## src/rtl/spi_rr_scheduler.sv

```systemverilog
// spi_rr_scheduler: round-robin arbiter sharing one mode-0 SPI shifter across NUM_REQ chip selects.
// Define SPI_LSB_FIRST_EN to shift LSB first instead of MSB first.
module spi_rr_scheduler #(
    parameter int NUM_REQ = 4,
    parameter int DATA_W  = 8,
    parameter int CLK_DIV = 2
) (
    input  logic                      clk,
    input  logic                      rst,
    input  logic [NUM_REQ-1:0]        req,
    input  logic [NUM_REQ*DATA_W-1:0] req_data,
    output logic [NUM_REQ-1:0]        grant,
    output logic [NUM_REQ-1:0]        done,
    output logic                      busy,
    output logic                      sclk,
    output logic                      mosi,
    output logic [NUM_REQ-1:0]        cs_n
);
    localparam int PW = $clog2(NUM_REQ);
    localparam int BW = $clog2(DATA_W);
    localparam int DW = CLK_DIV > 1 ? $clog2(CLK_DIV) : 1;
    localparam logic [PW-1:0] LAST_REQ = PW'(NUM_REQ - 1);
    localparam logic [BW-1:0] LAST_BIT = BW'(DATA_W - 1);
    localparam logic [DW-1:0] LAST_DIV = DW'(CLK_DIV - 1);

    typedef enum logic [1:0] {IDLE, SHIFT_LO, SHIFT_HI, HOLD} state_t;

    state_t              state, state_n;
    logic [PW-1:0]       ptr, ptr_n, own, own_n, win;
    logic [BW-1:0]       cnt, cnt_n;
    logic [DW-1:0]       div, div_n;
    logic [DATA_W-1:0]   sh, sh_n;
    logic [NUM_REQ-1:0]  grant_n, done_n, cs_n_n;
    logic                busy_n, sclk_n, mosi_n, found, last_div;

`ifdef SPI_LSB_FIRST_EN
    function automatic logic first_bit(input logic [DATA_W-1:0] w);
        return w[0];
    endfunction
    function automatic logic [DATA_W-1:0] advance(input logic [DATA_W-1:0] w);
        return {1'b0, w[DATA_W-1:1]};
    endfunction
`else
    function automatic logic first_bit(input logic [DATA_W-1:0] w);
        return w[DATA_W-1];
    endfunction
    function automatic logic [DATA_W-1:0] advance(input logic [DATA_W-1:0] w);
        return {w[DATA_W-2:0], 1'b0};
    endfunction
`endif

    // first pending requester at or after the pointer, wrapping
    always_comb begin
        win = '0;
        found = 1'b0;
        for (int i = 0; i < NUM_REQ; i++) begin
            if (!found && req[(int'(ptr) + i) % NUM_REQ]) begin
                found = 1'b1;
                win = PW'((int'(ptr) + i) % NUM_REQ);
            end
        end
    end

    assign last_div = div == LAST_DIV;

    always_comb begin
        state_n = state;
        ptr_n   = ptr;
        own_n   = own;
        cnt_n   = cnt;
        div_n   = div;
        sh_n    = sh;
        grant_n = '0;
        done_n  = '0;
        busy_n  = busy;
        sclk_n  = sclk;
        mosi_n  = mosi;
        cs_n_n  = cs_n;
        case (state)
            IDLE: if (found) begin
                state_n      = SHIFT_LO;
                own_n        = win;
                ptr_n        = win == LAST_REQ ? '0 : win + 1'b1;
                grant_n[win] = 1'b1;
                cs_n_n       = '1;
                cs_n_n[win]  = 1'b0;
                busy_n       = 1'b1;
                sh_n         = req_data[win*DATA_W +: DATA_W];
                mosi_n       = first_bit(sh_n);
                sclk_n       = 1'b0;
                div_n        = '0;
                cnt_n        = '0;
            end
            SHIFT_LO: begin
                div_n = last_div ? '0 : div + 1'b1;
                if (last_div) begin
                    sclk_n  = 1'b1;
                    state_n = SHIFT_HI;
                end
            end
            SHIFT_HI: begin
                div_n = last_div ? '0 : div + 1'b1;
                if (last_div) begin
                    sclk_n = 1'b0;
                    cnt_n  = cnt + 1'b1;
                    if (cnt == LAST_BIT) begin
                        mosi_n  = 1'b0;
                        state_n = HOLD;
                    end else begin
                        sh_n    = advance(sh);
                        mosi_n  = first_bit(sh_n);
                        state_n = SHIFT_LO;
                    end
                end
            end
            HOLD: begin
                div_n = last_div ? '0 : div + 1'b1;
                if (last_div) begin
                    cs_n_n      = '1;
                    done_n[own] = 1'b1;
                    busy_n      = 1'b0;
                    state_n     = IDLE;
                end
            end
            default: state_n = IDLE;
        endcase
    end

    always_ff @(posedge clk or posedge rst) begin
        if (rst) begin
            state <= IDLE;
            ptr   <= '0;
            own   <= '0;
            cnt   <= '0;
            div   <= '0;
            sh    <= '0;
            grant <= '0;
            done  <= '0;
            busy  <= 1'b0;
            sclk  <= 1'b0;
            mosi  <= 1'b0;
            cs_n  <= '1;
        end else begin
            state <= state_n;
            ptr   <= ptr_n;
            own   <= own_n;
            cnt   <= cnt_n;
            div   <= div_n;
            sh    <= sh_n;
            grant <= grant_n;
            done  <= done_n;
            busy  <= busy_n;
            sclk  <= sclk_n;
            mosi  <= mosi_n;
            cs_n  <= cs_n_n;
        end
    end
endmodule

```

## config.mk

```make
export PLATFORM = ihp-sg13g2
export DESIGN_NAME = spi_rr_scheduler
export DESIGN_NICKNAME = d
export VERILOG_FILES = /design/src/rtl/spi_rr_scheduler.sv
export SDC_FILE = /design/constraint.sdc
export NUM_CORES = 1
export LEC_CHECK = 0
export BUFFER_PORTS_ARGS = -buffer_cell sg13g2_buf_4
export CAP_MARGIN = 5
export CORE_MARGIN = 22
export CORE_UTILIZATION = 40
export DETAILED_ROUTE_END_ITERATION = 6
export HOLD_SLACK_MARGIN = 0.15
export PLACE_DENSITY = 0.75
export SKIP_LAST_GASP = 1
export SYNTH_ARGS = -nofsm -noshare
export SYNTH_HDL_FRONTEND = slang
export SYNTH_SLANG_ARGS = --single-unit
```

## constraint.sdc

```tcl
create_clock -name clk -period 1.73 [get_ports clk]
set_input_delay 0.173 -clock clk [delete_from_list [all_inputs] [get_ports clk]]
set_output_delay 0.173 -clock clk [all_outputs]
set_load 0.01 [all_outputs]
```

==> results.sh, run 1 <==
export IMPL_dominantRegCellSynth="sg13g2_dfrbpq_1"
export IMPL_antenna_violations_before_repair=0
export IMPL_timing_hold_worst_class="in -> reg"
export IMPL_fmax_mhz=713
export IMPL_post_route_period_util=0.810
export IMPL_crit_fanout=7
export IMPL_first_global_vias=1557
export IMPL_run_status="finished, final reports clean"
export IMPL_synth_compound_area_share=0.182
export IMPL_grt_util_metal2=0.119
export IMPL_detailedPlace_worstSlack_ns=0.332
export IMPL_tap_cells=0
export IMPL_multi_input_comb_area_um2=1290
export IMPL_syn_cell_area_um2=3110
export IMPL_worstSkewPairLatency_ns=0.22
export IMPL_fillCellCount=445
export IMPL_dr_total_vias=1463
export IMPL_critical_path_max_stage_delay_ns=0.30
export IMPL_setup_violations=0
export IMPL_root_buffer="sg13g2_buf_4"
export IMPL_drive_above_1_share=0.282
export IMPL_max_slew_margin=0.874
export IMPL_synth_simple_gate_area_frac=0.150
export IMPL_cellInternalPower_mw=2.02
export IMPL_net_count_of_the_mapped_netlist=217
export IMPL_critical_path_slowest_cell="sg13g2_dfrbpq_1"
export IMPL_swShare=0.274
export IMPL_place_congestion=0.579
export IMPL_areaGrowthSynthToFinish_pct=28.2
export IMPL_yosys_warnings=1
export IMPL_grt_first_pass_wirelength_mm=9.87
export IMPL_tritoncts="built"
export IMPL_avgViaCountPerCell=5.97
export IMPL_dr_pass1_iters=4
export IMPL_finalSetupTns_ns=0
export IMPL_synth_comb_area_leader="compound AO/OA/AOI/OAI gates"
export IMPL_ctsHoldBuffers=0
export IMPL_placement_rows=23
export IMPL_largest_net_degree_at_the_start_of_global_routing=9
export IMPL_cts_resized=0
export IMPL_grt_util_all_layers=0.0530
export IMPL_number_of_storage_elements_in_the_synthesis_netlist=32
export IMPL_metal2Wirelength_mm=3.02
export IMPL_sequence_of_cells_on_the_critical_path="o21ai_1 -> a22oi_1 -> buf_1 -> mux2_2 -> a221oi_1 -> o21ai_1"
export IMPL_share_seq_of_total_power=0.543
export IMPL_hold_viol=0
export IMPL_cts_made_buffers=9
export IMPL_ir_drop_uv=4310
export IMPL_cp_end_kind="register"
export IMPL_p_clk_frac=0.128
export IMPL_critical_path_required_ns=1.84
export IMPL_diodes=0
export IMPL_die_x_um=132
export IMPL_global_route_usage_metal4=0
export IMPL_detailedPlacementHpwl_mm=5.25
export IMPL_switching_power_mw=0.762
export IMPL_max_cap_viol_count=0
export IMPL_wl_per_cell_um=26.0
export IMPL_h_tree_depth=3
export IMPL_startpoint_type="register"
export IMPL_portBuffers=52
export IMPL_drc_errors=0
export IMPL_synth_area_per_cell_um2=17.4
export IMPL_synth_cells=179
export IMPL_synth_seq_area_share=0.504
export IMPL_slew_viol_final=0
export IMPL_muxShareOfSynthArea=0.0794
export IMPL_clkSlewWorstSetupHoldPaths_ns=0.04
export IMPL_io_pin_count=53
export IMPL_dieArea_um2=17500
export IMPL_type_of_the_worst_setup_path="reg -> reg"
export IMPL_metal3_usage=0.0953
export IMPL_metal3RoutedLength_mm=3.22
export IMPL_fp_coreArea_um2=7640
export IMPL_power_combinational_fraction=0.329
export IMPL_worst_slew_pin_transition_ns=0.316
export IMPL_globalRoute_totalOverflow=0
export IMPL_die_y_um=132
export IMPL_initial_util=0.407
export IMPL_leakagePower_nw=253
export IMPL_endpoint_arrival_time_on_the_critical_path_ns=1.51
export IMPL_first_iter_violations=86
export IMPL_cellPowerDensity_nw_per_um2=698
export IMPL_routed_wire_length_on_metal4_um=135
export IMPL_synth_xor_area_share=0.00467
export IMPL_max_clock_buf_depth=2
export IMPL_clock_skew_final_ns=0.00583
export IMPL_cts_sinks=32
export IMPL_routed_wirelength_mm=6.37
export IMPL_path_common_cell="sg13g2_o21ai_1"
export IMPL_cts_setup_buffers=0
export IMPL_seqCellArea_um2=1570
export IMPL_fanout_violations=0
export IMPL_grt_busiest_layer="Metal2"
export IMPL_postLayoutSetupSlackWorst_ns=0.328
export IMPL_yosys_cell_types_count=28
export IMPL_antenna_left=0
export IMPL_num_nets_final=285
export IMPL_rsz_0062_raised_after_global_routing="false"
export IMPL_finalWorstPathRequiredPeriod_ns=1.40
stage by stage:
step | std cells | util | instance area [µm²] | power, mW | hold WS, ns
6_report | 245 | 0.522 | 3980 | 2.78 | 0.208
5_1_grt | 245 | 0.522 | 3980 | 2.95 | 0.202
4_1_cts | 245 | 0.522 | 3980 | 2.80 | 0.196
3_5_place_dp | 236 | 0.505 | 3850 | 2.44 | 0.271
3_3_place_gp | 236 | 0.505 | 3850 | 2.42 | 0.259
2_1_floorplan | 179 | - | 3110 | 2.16 | 0.250
Yosys cell counts, types with 3 or more instances:
| cell type | count | share of area |
|---|---|---|
| sg13g2_a21oi_1 | 13 | 0.038 |
| sg13g2_o21ai_1 | 19 | 0.055 |
| sg13g2_mux4_1 | 5 | 0.061 |
| sg13g2_a21o_1 | 8 | 0.033 |
| sg13g2_inv_1 | 24 | 0.042 |
| sg13g2_dfrbpq_1 | 32 | 0.50 |
| sg13g2_a221oi_1 | 4 | 0.019 |
| sg13g2_a22oi_1 | 8 | 0.028 |
| sg13g2_nand3_1 | 6 | 0.018 |
| sg13g2_nor3_1 | 9 | 0.026 |
| sg13g2_buf_1 | 3 | 0.0070 |
| sg13g2_nand2b_1 | 4 | 0.012 |
| sg13g2_nand2_1 | 11 | 0.026 |
| sg13g2_nor2_1 | 7 | 0.016 |
| sg13g2_nor2b_1 | 6 | 0.018 |
per-layer routing:
layer / up-vias / part of all wire
Metal1: 787 / -
Metal5: - / 0
Metal4: 0 / 0.021
Metal3: 20 / 0.50
Metal2: 656 / 0.47
critical path: cells and delay by family (launching register included):
kind,cells,cell delay (ns)
compound gates,4,0.51
mux,1,0.23
buf+inv,1,0.25
flops,1,0.30
path summary, 6_finish.rpt:
check	slack (ns)	depth (start not counted)	start	end
worst max-delay path	0.33	6	ptr[0]	sh[4]
worst min-delay path	0.21	3	req_data[12]	sh[4]
worst max register to register	0.33	6	ptr[0]	sh[4]
worst min register to register	0.29	1	own[0]	done[2]
max in group asynchronous	1.17	3	rst	sh[3]
min in group asynchronous	0.27	2	rst	grant[1]
power groups by stage:
stage               clock network (mW)  registers [mW]  logic [mW]
floorplan                            0            1.48       0.682
global placement                     0            1.52       0.900
detailed placement                   0            1.52       0.921
CTS                              0.368            1.51       0.923
global route                     0.396            1.53        1.02
finish                           0.356            1.51       0.915
registers in the layout (all words and copies together), names as in the netlist:
signal / flops
sclk: 1
done: 4
own: 2
busy: 1
cnt: 3
sh: 7
ptr: 2
mosi: 1
cs_n: 4
grant: 4
state: 2
div: 1
kinds of logic (layout without fill, tap and decap cells):
kind of cell	Yosys count	count (layout)
compound gates	54	54
xor+xnor	1	1
buf+inv	32	98
flops	32	32
mux	8	8
simple gates	52	52
layout make-up:
| cell class | count | area share |
|---|---|---|
| Clock buffer | 9 | 0.0328 |
| Inverter | 25 | 0.0373 |
| Multi-Input combinational cell | 115 | 0.325 |
| Sequential cell | 32 | 0.393 |
| Timing Repair Buffer | 64 | 0.212 |
placed cells by master (no fill, tap or decap), types with 2 or more instances in the layout:
master and count:
sg13g2_buf_4 61, sg13g2_dfrbpq_1 32, sg13g2_inv_1 24, sg13g2_o21ai_1 19, sg13g2_a21oi_1 13, sg13g2_nand2_1 11
sg13g2_buf_1 11, sg13g2_nor3_1 9, sg13g2_a22oi_1 8, sg13g2_a21o_1 8, sg13g2_nor2_1 7, sg13g2_nor2b_1 6
sg13g2_nand3_1 6, sg13g2_mux4_1 5, sg13g2_nand2b_1 4, sg13g2_a221oi_1 4, sg13g2_a21oi_2 2, sg13g2_or2_1 2
sg13g2_and2_1 2, sg13g2_nand4_1 2, sg13g2_mux2_1 2
(Power assumes the default switching activity.)
==> run 2: changes to the inputs <==
--- a/config.mk
+++ b/config.mk
@@ -11,7 +11,7 @@
 export CORE_UTILIZATION = 40
 export DETAILED_ROUTE_END_ITERATION = 6
 export HOLD_SLACK_MARGIN = 0.15
-export PLACE_DENSITY = 0.75
+export PLACE_DENSITY = 0.78
 export SKIP_LAST_GASP = 1
 export SYNTH_ARGS = -nofsm -noshare
 export SYNTH_HDL_FRONTEND = slang
==> constraint.sdc (replaced) <==
create_clock -name clk -period 1.16 [get_ports clk]
set_input_delay 0.116 -clock clk [delete_from_list [all_inputs] [get_ports clk]]
set_output_delay 0.116 -clock clk [all_outputs]
set_load 0.01 [all_outputs]
==> results.sh, run 2 (synthesized netlist as in run 1, its figures left out) <==
export IMPL_run_status="finished, final reports clean"
export IMPL_finalWorstPathRequiredPeriod_ns=1.14
export IMPL_root_buffer="sg13g2_buf_4"
export IMPL_detailedPlace_worstSlack_ns=0.000395
export IMPL_clock_skew_final_ns=0.00352
export IMPL_layout_cells_most_common="sg13g2_buf_4"
export IMPL_path_common_cell="sg13g2_a22oi_1"
export IMPL_metal2Wirelength_mm=3.29
export IMPL_critical_path_required_ns=1.27
export IMPL_most_common_layout_cells="sg13g2_buf_4 (62), sg13g2_dfrbpq_1 (30), sg13g2_buf_1 (26), sg13g2_inv_1 (24), sg13g2_o21ai_1 (19)"
export IMPL_antenna_left=0
export IMPL_sequence_of_cells_on_the_critical_path="a21oi_2 -> o21ai_1 -> a22oi_1 -> buf_8 -> buf_1 -> mux4_1 -> a22oi_1 -> inv_1"
export IMPL_antenna_violations_before_repair=0
export IMPL_clkSlewWorstSetupHoldPaths_ns=0.04
export IMPL_dp_cells=250
export IMPL_routed_wire_length_on_metal4_um=89
export IMPL_postLayoutSetupSlackWorst_ns=0.0179
export IMPL_fp_coreArea_um2=7640
export IMPL_hold_viol=0
export IMPL_post_route_period_util=0.985
export IMPL_worstHoldPathCells=3
export IMPL_leakagePower_nw=242
export IMPL_grt_first_pass_wirelength_mm=10.0
export IMPL_initial_util=0.407
export IMPL_placement_rows=23
export IMPL_diodes=0
export IMPL_max_cap_viol_count=0
export IMPL_drc_errors=0
export IMPL_drive_above_1_share=0.285
export IMPL_top_register="sh"
export IMPL_start_point_of_the_worst_min_delay_path="req_data[12]"
export IMPL_portBuffers=52
export IMPL_type_of_the_worst_setup_path="reg -> reg"
export IMPL_die_y_um=132
export IMPL_cpLargestDelayFamily="compound AO/OA/AOI/OAI gates"
export IMPL_routed_wirelength_mm=6.58
export IMPL_finalNonFillerCells=267
export IMPL_avgViaCountPerCell=5.64
export IMPL_worst_slew_pin_transition_ns=0.230
export IMPL_crit_fanout=6
export IMPL_cp_end_kind="register"
export IMPL_critical_path_max_stage_delay_ns=0.22
export IMPL_cellPowerDensity_nw_per_um2=1030
export IMPL_globalRoute_totalOverflow=0
export IMPL_max_slew_margin=0.908
export IMPL_h_tree_depth=3
export IMPL_wl_per_cell_um=24.7
export IMPL_dieArea_um2=17500
export IMPL_cts_made_buffers=9
export IMPL_dr_total_vias=1506
export IMPL_die_x_um=132
export IMPL_areaGrowthSynthToFinish_pct=35.4
export IMPL_largest_register_ffs=7
export IMPL_tap_cells=0
export IMPL_first_global_vias=1592
export IMPL_buffers_inverters_on_critical_path=3
export IMPL_r2r_end="sh[0]"
export IMPL_crit_reg2reg_launch="ptr[1]"
export IMPL_fmax_mhz=876
export IMPL_dr_pass1_iters=4
export IMPL_hold_end="sh[4]"
export IMPL_metal3RoutedLength_mm=3.20
export IMPL_ir_drop_uv=5770
export IMPL_cts_sinks=32
export IMPL_detailedPlacementHpwl_mm=5.43
export IMPL_timing_reg2reg_worst_path_depth=8
export IMPL_place_congestion=0.579
export IMPL_worstSkewPairLatency_ns=0.22
export IMPL_slew_viol_final=0
export IMPL_fanout_violations=0
export IMPL_fillCellCount=429
export IMPL_first_iter_violations=61
export IMPL_grt_util_all_layers=0.0526
export IMPL_num_nets_final=307
export IMPL_critical_path_slowest_cell="sg13g2_mux4_1"
export IMPL_largest_net_degree_at_the_start_of_global_routing=9
export IMPL_setup_violations=0
export IMPL_tritoncts="built"
export IMPL_endpoint_arrival_time_on_the_critical_path_ns=1.25
export IMPL_startpoint_type="register"
export IMPL_max_clock_buf_depth=2
export IMPL_rsz_0062_raised_after_global_routing="true"
export IMPL_timing_hold_worst_class="in -> reg"
export IMPL_io_pin_count=53
export IMPL_reg2reg_slack_ns=0.02
-- run 2: changes by cell type in the layout (fill, tap and decap cells not counted) --
cell                  change
sg13g2_dfrbpq_1           -2
sg13g2_buf_1             +15
sg13g2_dlygate4sd3_1      +2
sg13g2_buf_4              +1
sg13g2_buf_2              +2
sg13g2_dfrbpq_2           +2
sg13g2_buf_8              +2
-- run 2: power breakdown --
group | total, mW | switching (mW) | internal (mW)
clock | 0.528 | 0.245 | 0.283
sequential | 2.25 | 0.197 | 2.05
combinational | 1.55 | 0.744 | 0.804
-- run 2: worst max-delay path by stage --
stage / start / endpoint / slack (ns) / cells past startpoint
after floorplan: ptr[0] / sh[0] / 0.001 / 6
after global placement: ptr[0] / mosi / 0.05 / 6
after detailed placement: ptr[0] / mosi / 0.0004 / 6
after CTS: ptr[1] / mosi / 0.008 / 7
after global routing: ptr[1] / sh[4] / -0.06 / 8
final: ptr[1] / sh[0] / 0.02 / 8
-- run 2: final cells by class --
type,instances,area (µm²),area share
sequential,32,1570,0.373
inverter,25,149,0.0353
multi-input combinational,115,1290,0.307
timing repair buffer,86,1070,0.253
clock buffer,9,131,0.0310
-- run 2: metal layers --
layer | part of all wire | vias to the layer above | track usage
Metal1 | - | 835 | -
Metal2 | 0.50 | 655 | 0.121
Metal3 | 0.49 | 16 | 0.0923
Metal4 | 0.014 | 0 | 0
Metal5 | 0 | - | 0
-- run 2: timing repair --
item,4_1_cts,5_1_grt
gates resized for setup,1,1
endpoints found under the hold margin,1,0
endpoints found under the setup margin,1,6
pin swaps,1,3
hold buffers,2,0
setup buffers,0,6
-- run 2: tightest hold or removal path, stage by stage --
cell and delay (ns):
sg13g2_buf_4 0.06, sg13g2_a221oi_1 0.07, sg13g2_o21ai_1 0.07
-- run 2: per-stage QoR --
stage	util	hold slack (ns)	total power, mW	setup TNS [ns]	area, µm²
6_report	0.551	0.163	4.32	0	4210
3_5_place_dp	0.524	0.263	3.78	0	4000
4_1_cts	0.545	0.161	4.31	0	4160
3_3_place_gp	0.524	0.257	3.73	0	4000
5_1_grt	0.551	0.174	4.57	-0.247	4210
2_1_floorplan	-	0.250	3.23	0	3110
==> run 3: changes to the inputs <==
--- a/config.mk
+++ b/config.mk
@@ -7,11 +7,13 @@
 export LEC_CHECK = 0
 export BUFFER_PORTS_ARGS = -buffer_cell sg13g2_buf_4
 export CAP_MARGIN = 5
+export CORE_ASPECT_RATIO = 2
 export CORE_MARGIN = 22
 export CORE_UTILIZATION = 40
 export DETAILED_ROUTE_END_ITERATION = 6
 export HOLD_SLACK_MARGIN = 0.15
 export PLACE_DENSITY = 0.78
+export REMOVE_ABC_BUFFERS = 1
 export SKIP_LAST_GASP = 1
 export SYNTH_ARGS = -nofsm -noshare
 export SYNTH_HDL_FRONTEND = slang
==> results.sh, run 3 (synthesized netlist as in run 1, its figures left out) <==
export IMPL_initial_util=0.415
export IMPL_routed_wirelength_mm=7.01
export IMPL_worstSkewPairLatency_ns=0.22
export IMPL_run_status="finished with violations"
export IMPL_cts_made_buffers=9
export IMPL_timing_reg2reg_worst_path_depth=8
export IMPL_metal2Wirelength_mm=4.47
export IMPL_h_tree_depth=3
export IMPL_path_common_cell="sg13g2_o21ai_1"
export IMPL_critical_path_slowest_cell="sg13g2_dfrbpq_2"
export IMPL_portBuffers=52
export IMPL_max_slew_margin=0.912
export IMPL_startpoint_type="register"
export IMPL_dp_cells=252
export IMPL_avgViaCountPerCell=5.89
export IMPL_hold_slack_ns=0.162
export IMPL_diodes=0
export IMPL_totalPowerFinal_mw=4.36
export IMPL_clock_skew_final_ns=0.00649
export IMPL_io_pin_count=53
export IMPL_clkSlewWorstSetupHoldPaths_ns=0.04
export IMPL_detailedPlace_worstSlack_ns=-0.0429
export IMPL_finalNonFillerCells=271
export IMPL_critical_path_required_ns=1.25
export IMPL_design_area_um2=4260
export IMPL_largest_register_ffs=7
export IMPL_cp_end_kind="register"
export IMPL_metal3RoutedLength_mm=2.39
export IMPL_cpLargestDelayFamily="compound AO/OA/AOI/OAI gates"
export IMPL_type_of_the_worst_setup_path="reg -> reg"
export IMPL_dr_pass1_iters=4
export IMPL_endpoint_arrival_time_on_the_critical_path_ns=1.28
export IMPL_grt_first_pass_wirelength_mm=10.5
export IMPL_failing_checks="negative setup slack"
export IMPL_timing_hold_worst_class="in -> reg"
export IMPL_fmax_mhz=840
export IMPL_fillCellCount=415
export IMPL_grt_util_all_layers=0.0581
export IMPL_die_y_um=169
export IMPL_tap_cells=0
export IMPL_postPlaceCellArea_um2=4010
export IMPL_top_register="sh"
export IMPL_crit_fanout=6
export IMPL_place_congestion=0.547
export IMPL_slew_viol_final=0
export IMPL_num_nets_final=311
export IMPL_fin_util=0.569
export IMPL_crit_reg2reg_launch="ptr[0]"
export IMPL_tritoncts="built"
export IMPL_routed_wire_length_on_metal4_um=144
export IMPL_hold_viol=0
export IMPL_placement_rows=32
export IMPL_die_x_um=106
export IMPL_antenna_left=0
export IMPL_worstHoldPathCells=3
export IMPL_max_clock_buf_depth=2
export IMPL_worst_slew_pin_transition_ns=0.220
export IMPL_areaGrowthSynthToFinish_pct=37.2
export IMPL_finalWorstPathRequiredPeriod_ns=1.19
export IMPL_start_point_of_the_worst_min_delay_path="req_data[12]"
export IMPL_globalRoute_totalOverflow=0
export IMPL_hold_end="sh[4]"
export IMPL_max_cap_viol_count=0
export IMPL_dr_total_vias=1595
export IMPL_drive_above_1_share=0.292
export IMPL_reg2reg_slack_ns=-0.03
export IMPL_cellPowerDensity_nw_per_um2=1020
export IMPL_setup_violations=2
export IMPL_first_global_vias=1516
export IMPL_finalSetupTns_ns=-0.0362
export IMPL_first_iter_violations=124
export IMPL_leakagePower_nw=232
export IMPL_post_route_period_util=1.03
export IMPL_fp_coreArea_um2=7490
export IMPL_sequence_of_cells_on_the_critical_path="inv_8 -> o21ai_1 -> a22oi_1 -> buf_8 -> buf_2 -> nor2b_2 -> a221oi_1 -> o21ai_1"
export IMPL_largest_net_degree_at_the_start_of_global_routing=9
export IMPL_rsz_0062_raised_after_global_routing="true"
export IMPL_cts_sinks=32
export IMPL_ir_drop_uv=13200
export IMPL_dieArea_um2=17900
export IMPL_root_buffer="sg13g2_buf_4"
export IMPL_critical_path_max_stage_delay_ns=0.24
export IMPL_postLayoutSetupSlackWorst_ns=-0.0306
export IMPL_antenna_violations_before_repair=0
export IMPL_r2r_end="sh[4]"
export IMPL_detailedPlacementHpwl_mm=5.66
export IMPL_fanout_violations=0
export IMPL_drc_errors=0
export IMPL_most_common_layout_cells="sg13g2_buf_4 (61), sg13g2_dfrbpq_1 (30), sg13g2_buf_1 (27), sg13g2_inv_1 (24), sg13g2_o21ai_1 (19)"
export IMPL_wl_per_cell_um=25.9
export IMPL_buffers_inverters_on_critical_path=3
export IMPL_layout_cells_most_common="sg13g2_buf_4"
## run 3: changes by cell type in the layout (fill, tap and decap cells not counted), sizes merged
cell / before / now
buf: 93 / 95
dlygate4sd3: 2 / 4
## run 3: cell type report
class / count / area, µm² / area share
sequential: 32 / 1570 / 0.369
multi-input combinational: 115 / 1300 / 0.306
timing repair buffer: 90 / 1110 / 0.260
inverter: 25 / 149 / 0.0349
clock buffer: 9 / 131 / 0.0306
## run 3: power by group
part | total (mW) | switching (mW) | internal [mW]
logic | 1.58 | 0.771 | 0.813
clock network | 0.527 | 0.245 | 0.283
registers | 2.25 | 0.201 | 2.05
## run 3: worst min-delay path, stage by stage
cell and delay (ns):
sg13g2_buf_4 0.06, sg13g2_a221oi_1 0.07, sg13g2_o21ai_1 0.07
## run 3: repair_timing
action,4_1_cts,5_1_grt
endpoints found under the setup margin,6,12
setup buffers,2,4
hold endpoints to repair,2,0
hold buffers,4,0
resized for setup,2,3
pin swaps,3,3
gates cloned,0,0
## run 3: worst max path at each step
stage | from | endpoint | cells after the start
after global placement | ptr[1] | mosi | 7
after global routing | ptr[1] | sh[4] | 8
after floorplan | ptr[0] | mosi | 5
after CTS | ptr[1] | sh[4] | 7
after detailed placement | ptr[1] | mosi | 7
final | ptr[0] | sh[4] | 8
## run 3: per-layer routing
metal / share of wire / track usage / vias up
Metal1: - / - / 847
Metal2: 0.64 / 0.179 / 714
Metal3: 0.34 / 0.0668 / 34
Metal4: 0.021 / 0 / 0
Metal5: 0 / 0 / -
